The PDK used here is ASAP7 with modified .lib files: the timing, capacitance and power values were changed, while the .lef, .gds and wire RC files are unchanged. All results below are for the modified .lib, and differ from what the original PDK gives.

File: config.mk
export PLATFORM = asap7
export DESIGN_NAME = bcd_sci_counter
export DESIGN_NICKNAME = d
export VERILOG_FILES = /design/src/rtl/bcd_sci_counter_pkg.sv /design/src/rtl/bcd_digit.sv /design/src/rtl/bcd_sci_counter.sv
export SDC_FILE = /design/constraint.sdc
export NUM_CORES = 1
export LEC_CHECK = 0
export ABC_CLOCK_PERIOD_IN_PS = 1040
export BC_NLDM_LIB_FILES = /design/modified/asap7sc7p5t_AO_RVT_FF_nldm_211120.lib /design/modified/asap7sc7p5t_INVBUF_RVT_FF_nldm_220122.lib /design/modified/asap7sc7p5t_OA_RVT_FF_nldm_211120.lib /design/modified/asap7sc7p5t_SIMPLE_RVT_FF_nldm_211120.lib /design/modified/asap7sc7p5t_SEQ_RVT_FF_nldm_220123.lib
export BUFFER_PORTS_ARGS = -buffer_cell BUFx2_ASAP7_75t_R
export CORE_ASPECT_RATIO = 0.5
export CORE_MARGIN = 1.2
export CORE_UTILIZATION = 60
export CORNER = BC
export CTS_BUF_LIST = BUFx16f_ASAP7_75t_R
export DETAILED_ROUTE_END_ITERATION = 10
export HOLD_SLACK_MARGIN = 6.0
export PLACE_DENSITY = 0.81
export SLEW_MARGIN = 5
export SYNTH_ARGS = -nofsm -noshare
export SYNTH_HDL_FRONTEND = slang
export SYNTH_SLANG_ARGS = --single-unit
File: constraint.sdc
# times in ps, capacitances in fF
create_clock -name clk -period 1040 [get_ports clk]
set_clock_uncertainty 20 [all_clocks]
set_input_delay 104 -clock clk [delete_from_list [all_inputs] [get_ports clk]]
set_output_delay 104 -clock clk [all_outputs]
set_load 2 [all_outputs]
File: src/rtl/bcd_sci_counter_pkg.sv
// Shared digit codes and helpers for the BCD scientific-notation counter.
// BCD_E is the code the display path places in the 'E' position.
package bcd_sci_counter_pkg;

  localparam logic [3:0] BCD_0 = 4'h0;
  localparam logic [3:0] BCD_9 = 4'h9;
  localparam logic [3:0] BCD_E = 4'hE;

  function automatic logic [3:0] bcd_succ(input logic [3:0] d);
    return (d == BCD_9) ? BCD_0 : d + 4'd1;
  endfunction

endpackage

File: src/rtl/bcd_digit.sv
// One decimal digit of the count chain; q_next is exposed so the readout logic
// can register values that stay coherent with the count.
module bcd_digit
  import bcd_sci_counter_pkg::*;
(
  input  logic       clk,
  input  logic       rst,
  input  logic       cin,
  input  logic       clr,
  output logic [3:0] q,
  output logic [3:0] q_next,
  output logic       cout
);

  logic [3:0] q_reg;

  always_comb begin
    q_next = q_reg;
    if (clr)
      q_next = BCD_0;
    else if (cin)
      q_next = bcd_succ(q_reg);
  end

  assign cout = cin & (q_reg == BCD_9);
  assign q    = q_reg;

  always_ff @(posedge clk) begin
    if (!rst)
      q_reg <= BCD_0;
    else
      q_reg <= q_next;
  end

endmodule

File: src/rtl/bcd_sci_counter.sv
// N-digit BCD event counter with registered mantissa/exponent readout.
// Define BCD_CNT_SAT_EN to saturate at all-9s with a sticky ovf; default wraps.
module bcd_sci_counter
  import bcd_sci_counter_pkg::*;
#(
  parameter int NUM_DIGITS  = 11,
  parameter int MANT_DIGITS = 2
) (
  input  logic                     clk,
  input  logic                     rst,
  input  logic                     inc,
  input  logic                     clr,
  output logic [4*NUM_DIGITS-1:0]  count_bcd,
  output logic [4*MANT_DIGITS-1:0] mant_bcd,
  output logic [3:0]               exp_bcd,
  output logic                     ovf
);

  localparam int EXP_MAX = NUM_DIGITS - MANT_DIGITS;

  generate
    if (NUM_DIGITS < 2 || NUM_DIGITS > 16 || MANT_DIGITS < 1 ||
        MANT_DIGITS >= NUM_DIGITS || EXP_MAX > 9) begin : g_bad_params
      $error("bcd_sci_counter: illegal NUM_DIGITS/MANT_DIGITS combination");
    end
  endgenerate

  logic [NUM_DIGITS:0]         carry;
  logic [NUM_DIGITS-1:0]       nine;
  logic [4*NUM_DIGITS-1:0]     next_flat;
  logic                        all_nine;
  logic                        ovf_hit;
  logic                        ovf_next;
  logic                        ovf_reg;
  logic [4:0]                  msd;
  logic [3:0]                  exp_next;
  logic [3:0]                  exp_reg;
  logic [4*MANT_DIGITS-1:0]    mant_next;
  logic [4*MANT_DIGITS-1:0]    mant_reg;
  logic [4*MANT_DIGITS-1:0]    mant_cand [EXP_MAX+1];

  assign all_nine = &nine;

`ifdef BCD_CNT_SAT_EN
  assign carry[0] = inc & ~all_nine;
`else
  assign carry[0] = inc;
`endif

  genvar gi;
  generate
    for (gi = 0; gi < NUM_DIGITS; gi++) begin : g_digit
      bcd_digit u_digit (
        .clk    (clk),
        .rst    (rst),
        .cin    (carry[gi]),
        .clr    (clr),
        .q      (count_bcd[4*gi +: 4]),
        .q_next (next_flat[4*gi +: 4]),
        .cout   (carry[gi+1])
      );
      assign nine[gi] = (count_bcd[4*gi +: 4] == BCD_9);
    end

    for (gi = 0; gi <= EXP_MAX; gi++) begin : g_mant
      assign mant_cand[gi] = next_flat[4*gi +: 4*MANT_DIGITS];
    end
  endgenerate

  // Wrap carries out of the top digit; in saturating mode the inc is blocked instead.
  assign ovf_hit = carry[NUM_DIGITS] | (inc & all_nine);

`ifdef BCD_CNT_SAT_EN
  assign ovf_next = ~clr & (ovf_reg | ovf_hit);
`else
  assign ovf_next = ~clr & ovf_hit;
`endif

  always_comb begin
    msd = 5'd0;
    for (int i = 0; i < NUM_DIGITS; i++)
      if (next_flat[4*i +: 4] != BCD_0)
        msd = 5'(i);
    exp_next = 4'd0;
    if (msd > 5'(MANT_DIGITS - 1))
      exp_next = 4'(msd - 5'(MANT_DIGITS - 1));
    mant_next = mant_cand[0];
    for (int e = 0; e <= EXP_MAX; e++)
      if (exp_next == 4'(e))
        mant_next = mant_cand[e];
  end

  always_ff @(posedge clk) begin
    if (!rst) begin
      ovf_reg  <= 1'b0;
      exp_reg  <= 4'd0;
      mant_reg <= '0;
    end else begin
      ovf_reg  <= ovf_next;
      exp_reg  <= exp_next;
      mant_reg <= mant_next;
    end
  end

  assign ovf      = ovf_reg;
  assign exp_bcd  = exp_reg;
  assign mant_bcd = mant_reg;

endmodule

File: asap7_excerpts/config.mk
# From asap7/config.mk (excerpt)
# The design's config.mk overrides what is set with ?=.
export DONT_USE_CELLS          = *x1p*_ASAP7* *xp*_ASAP7*
export DONT_USE_CELLS          += SDF* ICG*
export PLACE_DENSITY ?= 0.60
export MIN_ROUTING_LAYER       ?= M2
export MIN_CLK_ROUTING_LAYER   ?= M4
export MAX_ROUTING_LAYER       ?= M7
File: asap7_excerpts/tech.lef
# From asap7/lef/asap7_tech_1x_201209.lef (excerpt)
LAYER M1
  TYPE ROUTING ;
  DIRECTION VERTICAL ;
  PITCH 0.036 ;
  WIDTH 0.018 ;
END M1
LAYER M2
  TYPE ROUTING ;
  DIRECTION HORIZONTAL ;
  WIDTH 0.018 ;
  PITCH 0.045 0.036 ;
END M2
LAYER M3
  TYPE ROUTING ;
  DIRECTION VERTICAL ;
  PITCH 0.036 ;
  WIDTH 0.018 ;
END M3
LAYER M4
  TYPE ROUTING ;
  DIRECTION HORIZONTAL ;
  PITCH 0.048 ;
  WIDTH 0.024 ;
END M4
LAYER M5
  TYPE ROUTING ;
  DIRECTION VERTICAL ;
  PITCH 0.048 ;
  WIDTH 0.024 ;
END M5
LAYER M6
  TYPE ROUTING ;
  DIRECTION HORIZONTAL ;
  PITCH 0.064 ;
  WIDTH 0.032 ;
END M6
LAYER M7
  TYPE ROUTING ;
  DIRECTION VERTICAL ;
  PITCH 0.064 ;
  WIDTH 0.032 ;
  TYPE ROUTING ;
  DIRECTION VERTICAL ;
END M7
# From asap7/lef/asap7sc7p5t_28_R_1x_220121a.lef (excerpt)
SITE asap7sc7p5t
  CLASS CORE ;
  SIZE 0.054 BY 0.270 ;
END asap7sc7p5t
File: asap7_excerpts/setRC.tcl
# From asap7/setRC.tcl (excerpt)
# kohm/um and fF/um, for estimates until the routed wires are extracted.
set_layer_rc -layer M2 -resistance 4.62311E-02 -capacitance 1.84542E-01
set_layer_rc -layer M3 -resistance 3.63251E-02 -capacitance 1.53955E-01
set_layer_rc -layer M4 -resistance 2.03083E-02 -capacitance 1.89434E-01
set_layer_rc -layer M5 -resistance 1.93005E-02 -capacitance 1.71593E-01
set_layer_rc -layer M6 -resistance 1.18619E-02 -capacitance 1.76146E-01
set_layer_rc -layer M7 -resistance 1.25311E-02 -capacitance 1.47030E-01
set_wire_rc -signal -resistance 3.23151E-02 -capacitance 1.73323E-01
set_wire_rc -clock -resistance 5.13971E-02 -capacitance 1.44549E-01
File: asap7_excerpts/modified/cells.lib
/* modified .lib (not the original values) */
/* Excerpt of the modified library that the flow read. Cells: for some kinds of gate, the type with
   the most total area after synthesis of the first run. It also covers part of the worst setup path
   after layout of the first run. Delay tables are given for some arcs of that path, cut to the rows
   and columns near its slews and loads. The other tables are samples, cut to their first index
   points. Units and nominal conditions, the same in each file, are given once. Other cells,
   attributes and tables are omitted. */
/* /design/modified/asap7sc7p5t_AO_RVT_FF_nldm_211120.lib (modified) */
library (asap7sc7p5t_AO_RVT_FF_nldm_211120) {
  delay_model : table_lookup;
  capacitive_load_unit (1,ff);
  leakage_power_unit : "1pW";
  time_unit : "1ps";
  voltage_unit : "1V";
  nom_voltage : 0.77;
  lu_table_template (delay_template_7x7_x1) {
    variable_1 : input_net_transition;
    variable_2 : total_output_net_capacitance;
  }
  power_lut_template (power_template_7x7_x1) {
    variable_1 : input_transition_time;
    variable_2 : total_output_net_capacitance;
  }
  cell (AO21x1_ASAP7_75t_R) {
    area : 0.08748;
    leakage_power () {
      value : 46.7486;
    }
    pin (Y) {
      direction : output;
      function : "(A1 * A2) + (B)";
      timing () {
        related_pin : "A2";
        timing_sense : positive_unate;
        timing_type : combinational;
        cell_fall (delay_template_7x7_x1) {
          index_1 ("20, 40");
          index_2 ("1.44, 2.88, 5.76, 11.52, 23.04, 46.08");
          values ( \
            "29.1316, 34.7471, 44.9738, 64.8215, 104.209, 182.906", \
            "34.6702, 40.3424, 50.7927, 70.7441, 110.117, 188.802" \
          );
        }
      }
      internal_power () {
        related_pin : "B";
        when : "(!A1 * !A2)";
        rise_power (power_template_7x7_x1) {
          index_1 ("5, 10");
          index_2 ("0.72, 1.44, 2.88");
          values ( \
            "0.0984048, 0.103034, 0.107049", \
            "0.0936798, 0.0974892, 0.101645" \
          );
        }
      }
    }
    pin (A1) {
      direction : input;
      capacitance : 0.79981;
    }
    pin (A2) {
      direction : input;
      capacitance : 0.818083;
    }
    pin (B) {
      direction : input;
      capacitance : 0.818457;
    }
  }
}
/* /design/modified/asap7sc7p5t_INVBUF_RVT_FF_nldm_220122.lib (modified) */
library (asap7sc7p5t_INVBUF_RVT_FF_nldm_211120) {
  lu_table_template (delay_template_7x7_x1) {
    variable_1 : input_net_transition;
    variable_2 : total_output_net_capacitance;
  }
  cell (BUFx2_ASAP7_75t_R) {
    area : 0.0729;
    leakage_power () {
      value : 39.1404;
    }
    pin (Y) {
      direction : output;
      function : "A";
      timing () {
        related_pin : "A";
        timing_sense : positive_unate;
        timing_type : combinational;
        cell_rise (delay_template_7x7_x1) {
          index_1 ("5, 10");
          index_2 ("2.88, 5.76");
          values ( \
            "16.3575, 20.7867", \
            "18.0165, 22.4483" \
          );
        }
      }
    }
    pin (A) {
      direction : input;
      capacitance : 0.732843;
    }
  }
  cell (INVx1_ASAP7_75t_R) {
    area : 0.04374;
    leakage_power () {
      value : 16.9604;
    }
    pin (Y) {
      direction : output;
      function : "!A";
      timing () {
        related_pin : "A";
        timing_sense : negative_unate;
        timing_type : combinational;
        cell_fall (delay_template_7x7_x1) {
          index_1 ("10, 20, 40");
          index_2 ("1.44, 2.88, 5.76");
          values ( \
            "7.38114, 10.5738, 16.7164", \
            "9.44899, 13.3538, 19.7618", \
            "12.1055, 17.3857, 25.3424" \
          );
        }
      }
    }
    pin (A) {
      direction : input;
      capacitance : 0.704227;
    }
  }
}
/* /design/modified/asap7sc7p5t_OA_RVT_FF_nldm_211120.lib (modified) */
library (asap7sc7p5t_OA_RVT_FF_nldm_211120) {
  lu_table_template (delay_template_7x7_x1) {
    variable_1 : input_net_transition;
    variable_2 : total_output_net_capacitance;
  }
  cell (OA21x2_ASAP7_75t_R) {
    area : 0.10206;
    leakage_power () {
      value : 63.9322;
    }
    pin (Y) {
      direction : output;
      function : "(A1 * B) + (A2 * B)";
      timing () {
        related_pin : "A2";
        timing_sense : positive_unate;
        timing_type : combinational;
        cell_fall (delay_template_7x7_x1) {
          index_1 ("5, 10, 20, 40");
          index_2 ("1.44, 2.88, 5.76");
          values ( \
            "28.5455, 32.7451, 39.714", \
            "30.9066, 35.02, 41.9826", \
            "35.9764, 40.1098, 47.0565", \
            "43.9033, 48.2089, 55.3238" \
          );
        }
      }
    }
    pin (A1) {
      direction : input;
      capacitance : 0.933719;
    }
    pin (A2) {
      direction : input;
      capacitance : 0.97922;
    }
    pin (B) {
      direction : input;
      capacitance : 0.960845;
    }
  }
}
/* /design/modified/asap7sc7p5t_SIMPLE_RVT_FF_nldm_211120.lib (modified) */
library (asap7sc7p5t_SIMPLE_RVT_FF_nldm_250407) {
  lu_table_template (delay_template_7x7) {
    variable_1 : input_net_transition;
    variable_2 : total_output_net_capacitance;
  }
  power_lut_template (power_template_7x7) {
    variable_1 : input_transition_time;
    variable_2 : total_output_net_capacitance;
  }
  cell (AND2x2_ASAP7_75t_R) {
    area : 0.08748;
    cell_leakage_power : 31.9863;
    leakage_power () {
      value : 31.9863;
    }
    pin (Y) {
      direction : output;
      function : "(A * B)";
      timing () {
        related_pin : "A";
        timing_sense : positive_unate;
        timing_type : combinational;
        cell_rise (delay_template_7x7) {
          index_1 ("5, 10, 20");
          index_2 ("1.44, 2.88, 5.76");
          values ( \
            "13.0472, 15.2813, 19.1351", \
            "13.9181, 16.15, 19.9987", \
            "15.4723, 17.7161, 21.5762" \
          );
        }
      }
      internal_power () {
        related_pin : "B";
        rise_power (power_template_7x7) {
          index_1 ("5, 10");
          index_2 ("1.44, 2.88");
          values ( \
            "0.352259, 0.364022", \
            "0.346933, 0.357215" \
          );
        }
      }
    }
    pin (A) {
      direction : input;
      capacitance : 0.627735;
    }
    pin (B) {
      direction : input;
      capacitance : 0.640482;
    }
  }
  cell (NAND2x1_ASAP7_75t_R) {
    area : 0.08748;
    cell_leakage_power : 40.1625;
    leakage_power () {
      value : 40.1625;
    }
    pin (Y) {
      direction : output;
      function : "(!A) + (!B)";
      timing () {
        related_pin : "A";
        timing_sense : negative_unate;
        timing_type : combinational;
        cell_rise (delay_template_7x7) {
          index_1 ("5, 10, 20");
          index_2 ("0.72, 1.44, 2.88");
          values ( \
            "10.9345, 13.7577, 19.2455", \
            "13.2455, 16.0856, 21.6108", \
            "17.335, 20.7142, 26.4572" \
          );
        }
      }
    }
    pin (A) {
      direction : input;
      capacitance : 1.2732;
    }
    pin (B) {
      direction : input;
      capacitance : 1.27505;
    }
  }
  cell (NOR2x1_ASAP7_75t_R) {
    area : 0.08748;
    cell_leakage_power : 17.8904;
    leakage_power () {
      value : 17.8904;
    }
    pin (Y) {
      direction : output;
      function : "(!A * !B)";
      timing () {
        related_pin : "A";
        timing_sense : negative_unate;
        timing_type : combinational;
        cell_rise (delay_template_7x7) {
          index_1 ("5, 10, 20");
          index_2 ("0.72, 1.44, 2.88");
          values ( \
            "8.92376, 11.4083, 16.2677", \
            "10.5267, 13.0905, 17.9742", \
            "12.5917, 15.6485, 21.0751" \
          );
        }
      }
    }
    pin (A) {
      direction : input;
      capacitance : 1.547;
    }
    pin (B) {
      direction : input;
      capacitance : 1.56795;
    }
  }
  cell (OR3x2_ASAP7_75t_R) {
    area : 0.10206;
    pin (Y) {
      direction : output;
      function : "(A) + (B) + (C)";
      timing () {
        related_pin : "C";
        timing_sense : positive_unate;
        timing_type : combinational;
        cell_fall (delay_template_7x7) {
          index_1 ("40, 80");
          index_2 ("2.88, 5.76");
          values ( \
            "52.3978, 60.0118", \
            "59.8726, 67.6839" \
          );
        }
      }
    }
    pin (A) {
      direction : input;
      capacitance : 0.837851;
    }
    pin (B) {
      direction : input;
      capacitance : 0.784812;
    }
    pin (C) {
      direction : input;
      capacitance : 0.823562;
    }
  }
  cell (OR4x1_ASAP7_75t_R) {
    area : 0.10206;
    cell_leakage_power : 30.7305;
    leakage_power () {
      value : 30.7305;
    }
    pin (Y) {
      direction : output;
      function : "(A) + (B) + (C) + (D)";
    }
    pin (A) {
      direction : input;
      capacitance : 0.84087;
    }
    pin (B) {
      direction : input;
      capacitance : 0.785466;
    }
    pin (C) {
      direction : input;
      capacitance : 0.783788;
    }
    pin (D) {
      direction : input;
      capacitance : 0.806967;
    }
  }
  cell (OR4x2_ASAP7_75t_R) {
    area : 0.11664;
    pin (Y) {
      direction : output;
      function : "(A) + (B) + (C) + (D)";
      timing () {
        related_pin : "C";
        timing_sense : positive_unate;
        timing_type : combinational;
        cell_fall (delay_template_7x7) {
          index_1 ("20, 40, 80");
          index_2 ("5.76, 11.52");
          values ( \
            "67.2438, 80.9065", \
            "72.6372, 86.2949", \
            "81.6096, 95.5625" \
          );
        }
      }
    }
    pin (A) {
      direction : input;
      capacitance : 0.8409;
    }
    pin (B) {
      direction : input;
      capacitance : 0.785882;
    }
    pin (C) {
      direction : input;
      capacitance : 0.782954;
    }
    pin (D) {
      direction : input;
      capacitance : 0.806035;
    }
  }
  cell (XNOR2x2_ASAP7_75t_R) {
    area : 0.16038;
    cell_leakage_power : 97.25;
    leakage_power () {
      value : 97.25;
    }
    pin (Y) {
      direction : output;
      function : "(A * B) + (!A * !B)";
      timing () {
        related_pin : "A";
        timing_sense : non_unate;
        timing_type : combinational;
        cell_rise (delay_template_7x7) {
          index_1 ("5, 10, 20");
          index_2 ("1.44, 2.88");
          values ( \
            "32.3471, 35.8842", \
            "34.1495, 37.6951", \
            "37.3041, 40.8452" \
          );
        }
      }
    }
    pin (A) {
      direction : input;
      capacitance : 1.0606;
    }
    pin (B) {
      direction : input;
      capacitance : 0.994053;
    }
  }
}
/* /design/modified/asap7sc7p5t_SEQ_RVT_FF_nldm_220123.lib (modified) */
library (asap7sc7p5t_SEQ_RVT_FF_nldm_220123) {
  lu_table_template (delay_template_7x7) {
    variable_1 : input_net_transition;
    variable_2 : total_output_net_capacitance;
  }
  power_lut_template (passive_power_template_7x1) {
    variable_1 : input_transition_time;
  }
  cell (DFFHQNx1_ASAP7_75t_R) {
    area : 0.2916;
    leakage_power () {
      value : 72.335;
    }
    pin (QN) {
      direction : output;
      function : "IQN";
      timing () {
        related_pin : "CLK";
        timing_sense : non_unate;
        timing_type : rising_edge;
        cell_rise (delay_template_7x7) {
          index_1 ("5, 10, 20");
          index_2 ("0.72, 1.44");
          values ( \
            "38.143, 41.9074", \
            "39.9204, 43.6398", \
            "42.8176, 46.5842" \
          );
        }
      }
    }
    pin (CLK) {
      direction : input;
      capacitance : 0.52201;
      internal_power () {
        when : "(!D * !QN)";
        fall_power (passive_power_template_7x1) {
          index_1 ("5, 10");
          values ( \
            "0.562052, 0.557515" \
          );
        }
      }
    }
    pin (D) {
      direction : input;
      capacitance : 0.62135;
    }
    ff (IQN,IQNN) {
      clocked_on : "CLK";
      next_state : "!D";
    }
  }
}
The following results are with the modified .lib, not the original.
* Cells and area after synthesis of the first run, for the excerpt's cell types
Instances and area:
- DFFHQNx1 | number 57, area of all instances 16.621 um^2
- AND2x2 | number 60, area of all instances 5.249 um^2
- AO21x1 | number 60, area of all instances 5.249 um^2
- OA21x2 | number 33, area of all instances 3.368 um^2
- NOR2x1 | number 36, area of all instances 3.149 um^2
- INVx1 | number 69, area of all instances 3.018 um^2
- NAND2x1 | number 34, area of all instances 2.974 um^2
- OR4x1 | number 29, area of all instances 2.960 um^2
- BUFx2 | number 34, area of all instances 2.479 um^2
- XNOR2x2 | number 10, area of all instances 1.604 um^2
- OR3x2 | number 3, area of all instances 0.306 um^2
- OR4x2 | number 2, area of all instances 0.233 um^2
- types not in the excerpt (30) | number 225, area of all instances 26.434 um^2
- total | number 652, area of all instances 73.644 um^2

* Slew, load and delay along the final worst setup path of the first run
With extracted wires. A load is pins plus wire; the timer also models wire resistance, so a delay can differ from the table's value at that load.
Start of the path: path type input-to-reg, input arrival 104.0 ps
Arcs:
- BUFx2 | pins A to Y, transitions rise to rise, input wire delay 0.1 ps, slew at the input 0.2 ps, fanout 4, output load 3.03 fF, cell delay 14.9 ps, output arrival 119.0 ps
- INVx1 | pins A to Y, transitions rise to fall, input wire delay 0.3 ps, slew at the input 13.3 ps, fanout 3, output load 2.44 fF, cell delay 10.4 ps, output arrival 129.6 ps
- OR5x1 | pins E to Y, transitions fall to fall, input wire delay 0.1 ps, slew at the input 14.2 ps, fanout 10, output load 11.94 fF, cell delay 102.4 ps, output arrival 232.1 ps
- OR3x1 | pins B to Y, transitions fall to fall, input wire delay 1.6 ps, slew at the input 111.1 ps, fanout 11, output load 13.24 fF, cell delay 107.0 ps, output arrival 340.7 ps
- OR4x2 | pins D to Y, transitions fall to fall, input wire delay 2.9 ps, slew at the input 117.4 ps, fanout 5, output load 6.38 fF, cell delay 84.3 ps, output arrival 427.9 ps
- OR4x2 | pins C to Y, transitions fall to fall, input wire delay 1.0 ps, slew at the input 42.9 ps, fanout 6, output load 6.55 fF, cell delay 74.7 ps, output arrival 503.6 ps
- OR3x2 | pins C to Y, transitions fall to fall, input wire delay 0.8 ps, slew at the input 42.2 ps, fanout 4, output load 5.48 fF, cell delay 59.2 ps, output arrival 563.6 ps
- AO21x1 | pins A2 to Y, transitions fall to fall, input wire delay 0.8 ps, slew at the input 34.4 ps, fanout 2, output load 3.50 fF, cell delay 40.8 ps, output arrival 605.2 ps
- OR2x6 | pins A to Y, transitions fall to fall, input wire delay 0.5 ps, slew at the input 33.0 ps, fanout 6, output load 8.71 fF, cell delay 46.8 ps, output arrival 652.5 ps
- OR2x2 | pins B to Y, transitions fall to fall, input wire delay 1.3 ps, slew at the input 23.6 ps, fanout 6, output load 7.45 fF, cell delay 47.6 ps, output arrival 701.4 ps
- AO21x1 | pins A2 to Y, transitions fall to fall, input wire delay 1.3 ps, slew at the input 39.1 ps, fanout 13, output load 15.49 fF, cell delay 82.3 ps, output arrival 784.9 ps
- OA211x2 | pins C to Y, transitions fall to fall, input wire delay 2.7 ps, slew at the input 124.8 ps, fanout 1, output load 0.96 fF, cell delay 101.1 ps, output arrival 888.7 ps
- OR3x1 | pins B to Y, transitions fall to fall, input wire delay 0.1 ps, slew at the input 22.4 ps, fanout 1, output load 1.01 fF, cell delay 38.0 ps, output arrival 926.8 ps
- OA21x2 | pins A2 to Y, transitions fall to fall, input wire delay 0.1 ps, slew at the input 17.9 ps, fanout 1, output load 1.90 fF, cell delay 36.1 ps, output arrival 963.0 ps
- AOI21x1 | pins B to Y, transitions fall to rise, input wire delay 0.3 ps, slew at the input 16.5 ps, fanout 1, output load 0.71 fF, cell delay 15.6 ps, output arrival 978.9 ps
At the end point: arrival 979.0 ps, data required time 1045.4 ps, slack 66.4 ps

The following results are with the modified .lib, not the original.
==> impl_metrics.ini, run 1 <==
[power]
p_switching_w = 0.0000554
irDropWorstVdd_uv = 1580
internal-power_w = 0.000152
p_per_area_nw_per_um2 = 2580
switching_share = 0.267
p_leak_nw = 28.0
seqPwrFrac = 0.310
combPwrFrac = 0.039
clockPowerShare = 0.651

[floorplanning]
core_um2 = 118
rows = 28
die-area_um2 = 185
start_util = 0.624
chipHeight_um = 10.2
fp.dieW_um = 18.1
io_pins = 61

[finish]
drive_gt1_frac = 0.359
layout.nets = 690
final_util = 0.682
diodes = 0
largest_reg_flops = 44
area_growth_pct = 9.25
num-fill-cells = 649

[drt]
drt_iter0_drc = 143
vias = 6312
finalWirelength_um = 1790
drt-m2-wl_um = 712
route.detailed.drc = 0
postRouteAntennaNets = 0
first_pass_iters = 4
wl_m4_um = 237
wl_per_cell_um = 2.40
vias_per_cell = 8.45
m3_wirelength_um = 804

[hold_path]
hp-class = reg2reg

[clocking]
htree_levels = 3
hold_buffers = 0
root_buffer = BUFx16f
post_cts.repair.setup_buffers = 0
numCtsBuffers = 9
clockBufferDepth = 2
cts.sinks = 57
clk_pin_slew_ps = 9
cts_resized = 0
clk_latency_ps = 45
cts_tree = built

[global_routing]
grt_max_degree = 36
grt-ovfl-total = 0
grt_usage = 0.118
grt_pass1_wl_um = 2770
grt_pass1_vias = 5439

[synth]
synth_fa_ha_area_frac = 0
syn-num-nets = 656
synth_cells = 652
ys_types = 42
synth-seq-cells = 57
synth-compound-area-share = 0.282
avgSynthCellArea_um2 = 0.113
synth-simple-area-share = 0.379
yosysWarnings = 1
synth_area_um2 = 73.6
synth_comb_area_leader = simple AND/OR/NAND/NOR gates
ys_seq_area_frac = 0.226
synth-xor-area-share = 0.0283

[timing]
tightest_slew_ps = 157
max_clock_freq_mhz = 1030
min_period_ps = 974
rsz0062_at_grt = no
slew_viol_final = 0
slew-limit-headroom = 0.509
finalCritPeriodShare = 0.936
finalSetupTns_ps = 0
setup_violations = 0
hold_viol = 0

[setup_path]
startpoint_type = input pin
slowest_stage = OR3x1
crit_type = in2reg
crit_path_end_kind = register
path_delay_family = simple AND/OR/NAND/NOR gates
slowest_delay_ps = 107
cp_data_arrival_time_ps = 979
required_ps = 1045
path_max_fanout = 13
crit_buf_inv = 2
path_cells = BUFx2, INVx1, OR5x1, OR3x1, OR4x2, OR4x2, OR3x2, AO21x1, OR2x6, OR2x2, AO21x1, OA211x2, OR3x1, OA21x2, AOI21x1

[job]
maxCapViolCount = 0

[status]
status = complete, no violations

[placed_design]
gp_congestion = 0.600
hpwl_um = 1350
io_buffers = 60
## path summary, 6_finish.rpt
| kind | from | to | slack (ps) | depth (start not counted) |
|---|---|---|---|---|
| min reg2reg | g_digit[10].u_digit.q[3] | ovf | 48 | 2 |
| max | inc | mant_bcd[6] | 66 | 15 |
| min | g_digit[10].u_digit.q[3] | ovf | 48 | 2 |
| max reg2reg | g_digit[0].u_digit.q[1] | mant_bcd[6] | 80 | 14 |
## cells in the final DEF, fill, tap and decap left out, drive strengths merged
| cell type | count |
|---|---|
| OAI22 | 1 |
| NAND3 | 2 |
| AO32 | 4 |
| OA22 | 3 |
| AOI22 | 1 |
| AND4 | 13 |
| AOI221 | 4 |
| OR2 | 18 |
| OR4 | 31 |
| XOR2 | 3 |
| AOI21 | 10 |
| OA211 | 17 |
| BUF | 72 |
| AO22 | 3 |
| OAI21 | 18 |
| AO221 | 7 |
| AND5 | 7 |
| DFFHQN | 57 |
| OA31 | 6 |
| NOR2 | 36 |
| OR5 | 12 |
| AND2 | 60 |
| OA33 | 1 |
| AO31 | 4 |
| AND3 | 42 |
| INV | 79 |
| AO21 | 60 |
| XNOR2 | 10 |
| OR3 | 31 |
| NOR3 | 6 |
| AO211 | 3 |
| NAND2 | 35 |
| AOI211 | 2 |
| OA21 | 33 |
## layer usage
layer,global-route usage,part of all wire,vias up
M1,-,-,2389
M2,0.293,0.40,3382
M3,0.222,0.45,492
M4,0.0345,0.13,49
M5,0.0223,0.021,0
M6,0,0,0
M7,0,0,-
## worst reg2reg max path: stages (launching register included)
cell and delay [ps]:
DFFHQNx1 63, INVx2 13, OR5x1 101, OR3x1 109, OR4x2 87, OR4x2 76
OR3x2 60, AO21x1 42, OR2x6 47, OR2x2 49, AO21x1 84, OA211x2 104
OR3x1 38, OA21x2 36, AOI21x1 16
## per-stage QoR
| stage | hold WS, ps | instances | total power, W | instance area (um^2) | setup slack [ps] |
|---|---|---|---|---|---|
| final | 47.9 | 747 | 0.000208 | 80.5 | 66.4 |
| after global routing | 50.1 | 747 | 0.000211 | 80.5 | 52.8 |
| after CTS | 47.3 | 747 | 0.000207 | 80.5 | 80.9 |
| after detailed placement | 47.0 | 731 | 0.0000741 | 76.8 | 43.0 |
| after global placement | 46.9 | 731 | 0.0000741 | 76.8 | 53.7 |
| after floorplan | 43.1 | 652 | 0.0000731 | 73.6 | 243 |
## cells by family after synthesis
kind of cell | Yosys count
XOR/XNOR | 13
AND/OR/NAND/NOR | 293
flip-flops | 57
buffers and inverters | 112
AO/OA/AOI/OAI | 177
## power groups by stage
stage | logic, W | registers (W) | clock network [W]
after floorplan | 0.00000704 | 0.0000661 | 0
after global placement | 0.00000801 | 0.0000661 | 0
after detailed placement | 0.00000805 | 0.0000661 | 0
after CTS | 0.00000805 | 0.0000645 | 0.000135
after global routing | 0.00000841 | 0.0000643 | 0.000139
final | 0.00000813 | 0.0000644 | 0.000135
## synth_stat cells
library cell	count	share of area
INVx1	69	0.041
AND2x2	60	0.071
AO21x1	60	0.071
DFFHQNx1	57	0.23
AND3x1	42	0.050
NOR2x1	36	0.043
BUFx2	34	0.034
NAND2x1	34	0.040
OA21x2	33	0.046
OR4x1	29	0.040
OR3x1	28	0.033
OAI21x1	18	0.029
OA211x2	17	0.027
OR2x2	17	0.020
AND4x1	13	0.018
OR5x1	12	0.019
AOI21x1	10	0.016
XNOR2x2	10	0.022
AND5x1	7	0.011
AO221x1	7	0.014
NOR3x1	6	0.013
OA31x2	6	0.018
AO31x2	4	0.013
AO32x1	4	0.0063
AOI221x1	4	0.011
AO211x2	3	0.0095
AO22x1	3	0.0053
BUFx3	3	0.0036
INVx2	3	0.0024
OA22x2	3	0.0059
OR3x2	3	0.0042
XOR2x2	3	0.0065
AOI211x1	2	0.0048
BUFx6f	2	0.0040
NAND3x2	2	0.0079
OR4x2	2	0.0032
AOI22x1	1	0.0020
INVx4	1	0.0012
NAND2x2	1	0.0020
OA33x2	1	0.0020
OAI22x1	1	0.0020
OR2x6	1	0.0024
## layout make-up
| type | count | area, um^2 | share of cell area |
|---|---|---|---|
| timing repair buffer | 62 | 4.55 | 0.0565 |
| sequential | 57 | 16.6 | 0.207 |
| multi-input combinational | 483 | 50.7 | 0.630 |
| clock inverter | 6 | 0.452 | 0.00562 |
| inverter | 73 | 3.28 | 0.0408 |
| tap | 56 | 1.63 | 0.0203 |
| clock buffer | 10 | 3.21 | 0.0399 |
No activity file was read; power rests on OpenSTA's default activity.
==> run 2: changes to the inputs <==
Settings changed: BUFFER_PORTS_ARGS -buffer_cell BUFx2_ASAP7_75t_R to -buffer_cell BUFx4_ASAP7_75t_R, CORE_MARGIN 1.2 to default.
The following results are with the modified .lib, not the original.
==> run 2 against run 1 <==
Worst hold slack better by 0.11 ps. Register-to-register slack better by 35 ps. Non-clock buffer count stayed put. Count of clock-buffer cells in the layout stayed put. Critical path type unchanged.
==> impl_metrics.ini, run 2 (same netlist as run 1, synthesis figures left out) <==
[status]
status = complete, no violations

[hold_path]
min_path_cells = 1
hp-start = g_digit[10].u_digit.q[1]
min_to = ovf
hp-class = reg2reg

[finish]
layout.nets = 690
layout_common_cells = INVx1 (69), AO21x1 (60), AND2x2 (60), BUFx4 (60), DFFHQNx1 (57)
largest_reg_flops = 44
design_area_um2 = 82.2
area_growth_pct = 11.6
diodes = 0
final_common_cell = INVx1
drive_gt1_frac = 0.359

[drt]
route.detailed.drc = 0
vias = 6324
vias_per_cell = 8.47
drt_iter0_drc = 214
postRouteAntennaNets = 0
m3_wirelength_um = 807
finalWirelength_um = 1780
wl_m4_um = 273
drt-m2-wl_um = 665
wl_per_cell_um = 2.38
first_pass_iters = 4

[clocking]
root_buffer = BUFx16f
cts_resized = 0
hold_buffers = 0
clockBufferDepth = 2
clk_latency_ps = 44
post_cts.repair.setup_buffers = 0
cts.sinks = 57
cts_tree = built
numCtsBuffers = 9
htree_levels = 3
clk_pin_slew_ps = 10

[setup_path]
cp_data_arrival_time_ps = 940
crit_path_end_kind = register
path_cells = BUFx4, INVx1, OR5x1, BUFx3, OR3x1, OR4x2, OR4x2, OR3x2, AO21x1, OR2x6, OR2x2, AO21x1, OA211x2, OR3x1, OA21x2, AOI21x1
crit_buf_inv = 3
slowest_stage = OA211x2
r2r_start = g_digit[1].u_digit.q[1]
required_ps = 1046
r2r_cells = 14
crit_type = in2reg
r2r_slack_ps = 115
startpoint_type = input pin
path_delay_family = simple AND/OR/NAND/NOR gates
reg2reg_to = mant_bcd[6]
slowest_delay_ps = 101
path_max_fanout = 13

[power]
p_total_w = 0.000208
seqPwrFrac = 0.309
clockPowerShare = 0.651
switching_share = 0.268
irDropWorstVdd_uv = 1710
combPwrFrac = 0.040
internal-power_w = 0.000152
p_per_area_nw_per_um2 = 2530
p_leak_nw = 29.1
p_switching_w = 0.0000558

[timing]
hold_viol = 0
max_clock_freq_mhz = 1070
min_period_ps = 934
rsz0062_at_grt = no
finalCritPeriodShare = 0.898
tightest_slew_ps = 145
slew-limit-headroom = 0.546
worst_slack_ps = 106
finalSetupTns_ps = 0
slew_viol_final = 0
setup_violations = 0

[placed_design]
hpwl_um = 1340
gp_congestion = 0.607
placed_area_um2 = 78.5
pre_cts_slack_ps = 83.9
io_buffers = 60

[floorplanning]
start_util = 0.624
die-area_um2 = 174
core_um2 = 118
fp.dieW_um = 17.7
rows = 28
io_pins = 61
chipHeight_um = 9.83

[global_routing]
grt_pass1_vias = 5338
grt_max_degree = 37
grt-ovfl-total = 0
grt_pass1_wl_um = 2710
grt_usage = 0.124

[job]
maxCapViolCount = 0
==> run 2: changes by cell type in the layout (fill, tap and decap cells not counted) <==
cell   change
BUFx2     -60
BUFx4     +60
==> run 2: layout make-up <==
type                    count  area [um^2]
fillers                   663         35.8
multi-input cells         483         50.7
well taps                  56         1.63
clock inverters             6        0.452
clock buffers              10         3.21
repair buffers             62         6.30
flip-flops and latches     57         16.6
inverters                  73         3.28
==> run 2: power groups by stage <==
stage / Combinational [W] / Sequential (W) / Clock (W)
after floorplan: 0.00000704 / 0.0000661 / 0
after global placement: 0.00000817 / 0.0000661 / 0
after detailed placement: 0.00000820 / 0.0000661 / 0
after CTS: 0.00000821 / 0.0000645 / 0.000136
after global routing: 0.00000855 / 0.0000643 / 0.000139
final: 0.00000824 / 0.0000644 / 0.000136
==> run 2: metrics by stage <==
| stage | util | instances | hold WS [ps] |
|---|---|---|---|
| 2_1_floorplan | - | 652 | 43.1 |
| 3_3_place_gp | 0.666 | 731 | 47.4 |
| 3_5_place_dp | 0.666 | 731 | 47.6 |
| 4_1_cts | 0.697 | 747 | 47.8 |
| 5_1_grt | 0.697 | 747 | 49.9 |
| 6_report | 0.697 | 747 | 48.0 |
==> run 2: layer usage <==
metal  part of all wire  GRT usage  vias to the layer above
M7                    0          0                        -
M6               0.0011          0                        0
M5                0.017     0.0252                        6
M4                 0.15     0.0377                       45
M3                 0.45      0.225                      543
M2                 0.37      0.317                     3341
M1                    -          -                     2389
==> run 2: worst max-delay path by stage <==
stage          from          end  slack (ps)  cells past startpoint
2_1_floorplan   inc  mant_bcd[6]         243                     17
3_3_place_gp    inc  mant_bcd[6]          91                     16
3_5_place_dp    inc  mant_bcd[6]          84                     16
4_1_cts         inc  mant_bcd[6]         117                     16
5_1_grt         inc  mant_bcd[6]          96                     16
6_report        inc  mant_bcd[6]         106                     16
==> run 3: changes to the inputs <==
Settings changed: ABC_CLOCK_PERIOD_IN_PS 1040 to 890, MAX_ROUTING_LAYER from default to M5.
Clock period 1040 ps to 890 ps, I/O delays scaled along.
The following results are with the modified .lib, not the original.
==> run 3 against run 2 <==
Count of clock-buffer cells in the layout up 1. Clock power up 24%. Utilization up 0.48 points. Via count down 0.43%. Routed wire length down 0.96%. Combinational power up 17%. First-iteration DRC count down 34%. Non-clock buffer count up 4. Critical path depth down 2. Sequential share of layout area down 0.14 points. Die area unchanged. Total power up 21%. Largest power group unchanged.
==> impl_metrics.ini, run 3 (same netlist as run 1, synthesis figures left out) <==
[status]
status = complete, no violations

[global_routing]
m4_usage = 0.0409
top_usage_layer = M2
grt-ovfl-total = 0
use_m3 = 0.216
grt_max_degree = 37
grt_pass1_wl_um = 2680
grt_pass1_vias = 5354
use_m2 = 0.317
grt_usage = 0.157

[placed_design]
io_buffers = 60
hpwl_um = 1340
pre_cts_slack_ps = 53.7
gp_congestion = 0.683
dpl.cell_count = 735

[floorplanning]
fp.dieW_um = 17.7
io_pins = 61
die-area_um2 = 174
rows = 28
chipHeight_um = 9.83
start_util = 0.624
core_um2 = 118

[timing]
slew_viol_final = 0
slew-limit-headroom = 0.611
max_clock_freq_mhz = 1200
tightest_slew_ps = 125
setup_violations = 0
finalCritPeriodShare = 0.934
rsz0062_at_grt = no
min_period_ps = 831
hold_viol = 0
worst_slack_ps = 58.9
finalSetupTns_ps = 0

[drt]
first_pass_iters = 7
wl_per_cell_um = 2.35
postRouteAntennaNets = 0
drt-m2-wl_um = 701
route.detailed.drc = 0
wl_m4_um = 250
vias_per_cell = 8.38
finalWirelength_um = 1760
vias = 6297
drt_iter0_drc = 142
m3_wirelength_um = 779

[power]
p_leak_nw = 29.5
p_per_area_nw_per_um2 = 3050
irDropWorstVdd_uv = 1970

[setup_path]
slowest_stage = OA211x2
path_max_fanout = 9
r2r_slack_ps = 59
startpoint_type = register
crit_buf_inv = 1
startpoint = g_digit[1].u_digit.q[1]
required_ps = 898
path_delay_family = simple AND/OR/NAND/NOR gates
r2r_cells = 14
reg2reg_to = mant_bcd[6]
path_cells = INVx1, OR3x2, OR3x1, OR4x2, OR4x2, OR3x2, NAND2x2, AND4x1, OR2x2, AOI21x1, OA211x2, OR3x1, OA21x2, AOI21x1
crit_path_end_kind = register
cp_data_arrival_time_ps = 839
r2r_start = g_digit[1].u_digit.q[1]
crit_type = reg2reg
slowest_delay_ps = 81

[clocking]
clk_latency_ps = 44
clk_pin_slew_ps = 10
htree_levels = 3
post_cts.repair.setup_buffers = 0
root_buffer = BUFx16f
numCtsBuffers = 9
clockBufferDepth = 2
cts.sinks = 57
hold_buffers = 0
cts_resized = 0
cts_tree = built

[hold_path]
hp-start = g_digit[10].u_digit.q[3]
min_path_cells = 2
hp-class = reg2reg
min_to = ovf

[finish]
final_cells = 751
final_common_cell = INVx1
area_growth_pct = 12.4
diodes = 0
layout.nets = 694
drive_gt1_frac = 0.363
layout_common_cells = INVx1 (69), AO21x1 (60), AND2x2 (60), BUFx4 (60), DFFHQNx1 (57)
largest_reg_flops = 44

[job]
maxCapViolCount = 0
## run 3: changes by cell type in the layout (fill, tap and decap cells not counted)
| cell | before | now |
|---|---|---|
| BUFx3 | 2 | 6 |
| INVx4 | 4 | 2 |
| BUFx16f | 10 | 11 |
| INVx3 | 1 | 2 |
## run 3: layout make-up
type / instances / area [um^2]
multi-input cells: 483 / 50.7
fillers: 660 / 35.2
flip-flops and latches: 57 / 16.6
repair buffers: 66 / 6.65
clock buffers: 11 / 3.53
inverters: 73 / 3.28
well taps: 56 / 1.63
clock inverters: 5 / 0.350
## run 3: worst max path at each step
stage,end,slack (ps),cells past startpoint
final,mant_bcd[6],59,14
after global routing,mant_bcd[6],40,14
after CTS,mant_bcd[6],67,14
after detailed placement,mant_bcd[6],54,15
after global placement,mant_bcd[6],62,15
after floorplan,mant_bcd[6],108,17
## run 3: tightest hold or removal path, stage by stage, from the launching register on
cell and delay (ps):
DFFHQNx1 50, INVx1 15, AND5x1 16
## run 3: per-stage QoR
step / cell area, um^2 / power [W] / util / hold slack (ps)
finish: 82.8 / 0.000253 / 0.702 / 46.9
global placement: 78.9 / 0.0000868 / 0.669 / 45.8
detailed placement: 78.9 / 0.0000868 / 0.669 / 47.1
global route: 82.8 / 0.000256 / 0.702 / 49.4
floorplan: 73.6 / 0.0000854 / - / 43.1
CTS: 82.8 / 0.000253 / 0.702 / 47.0
## run 3: power by group
group          switching (W)  internal (W)
Combinational     0.00000728    0.00000234
Clock              0.0000577      0.000110
Sequential       0.000000207     0.0000750
## run 3: per-layer routing
metal | vias up | share of wire
M4 | 47 | 0.14
M2 | 3335 | 0.40
M7 | - | 0
M3 | 518 | 0.44
M5 | 0 | 0.017
M6 | 0 | 0
M1 | 2397 | -
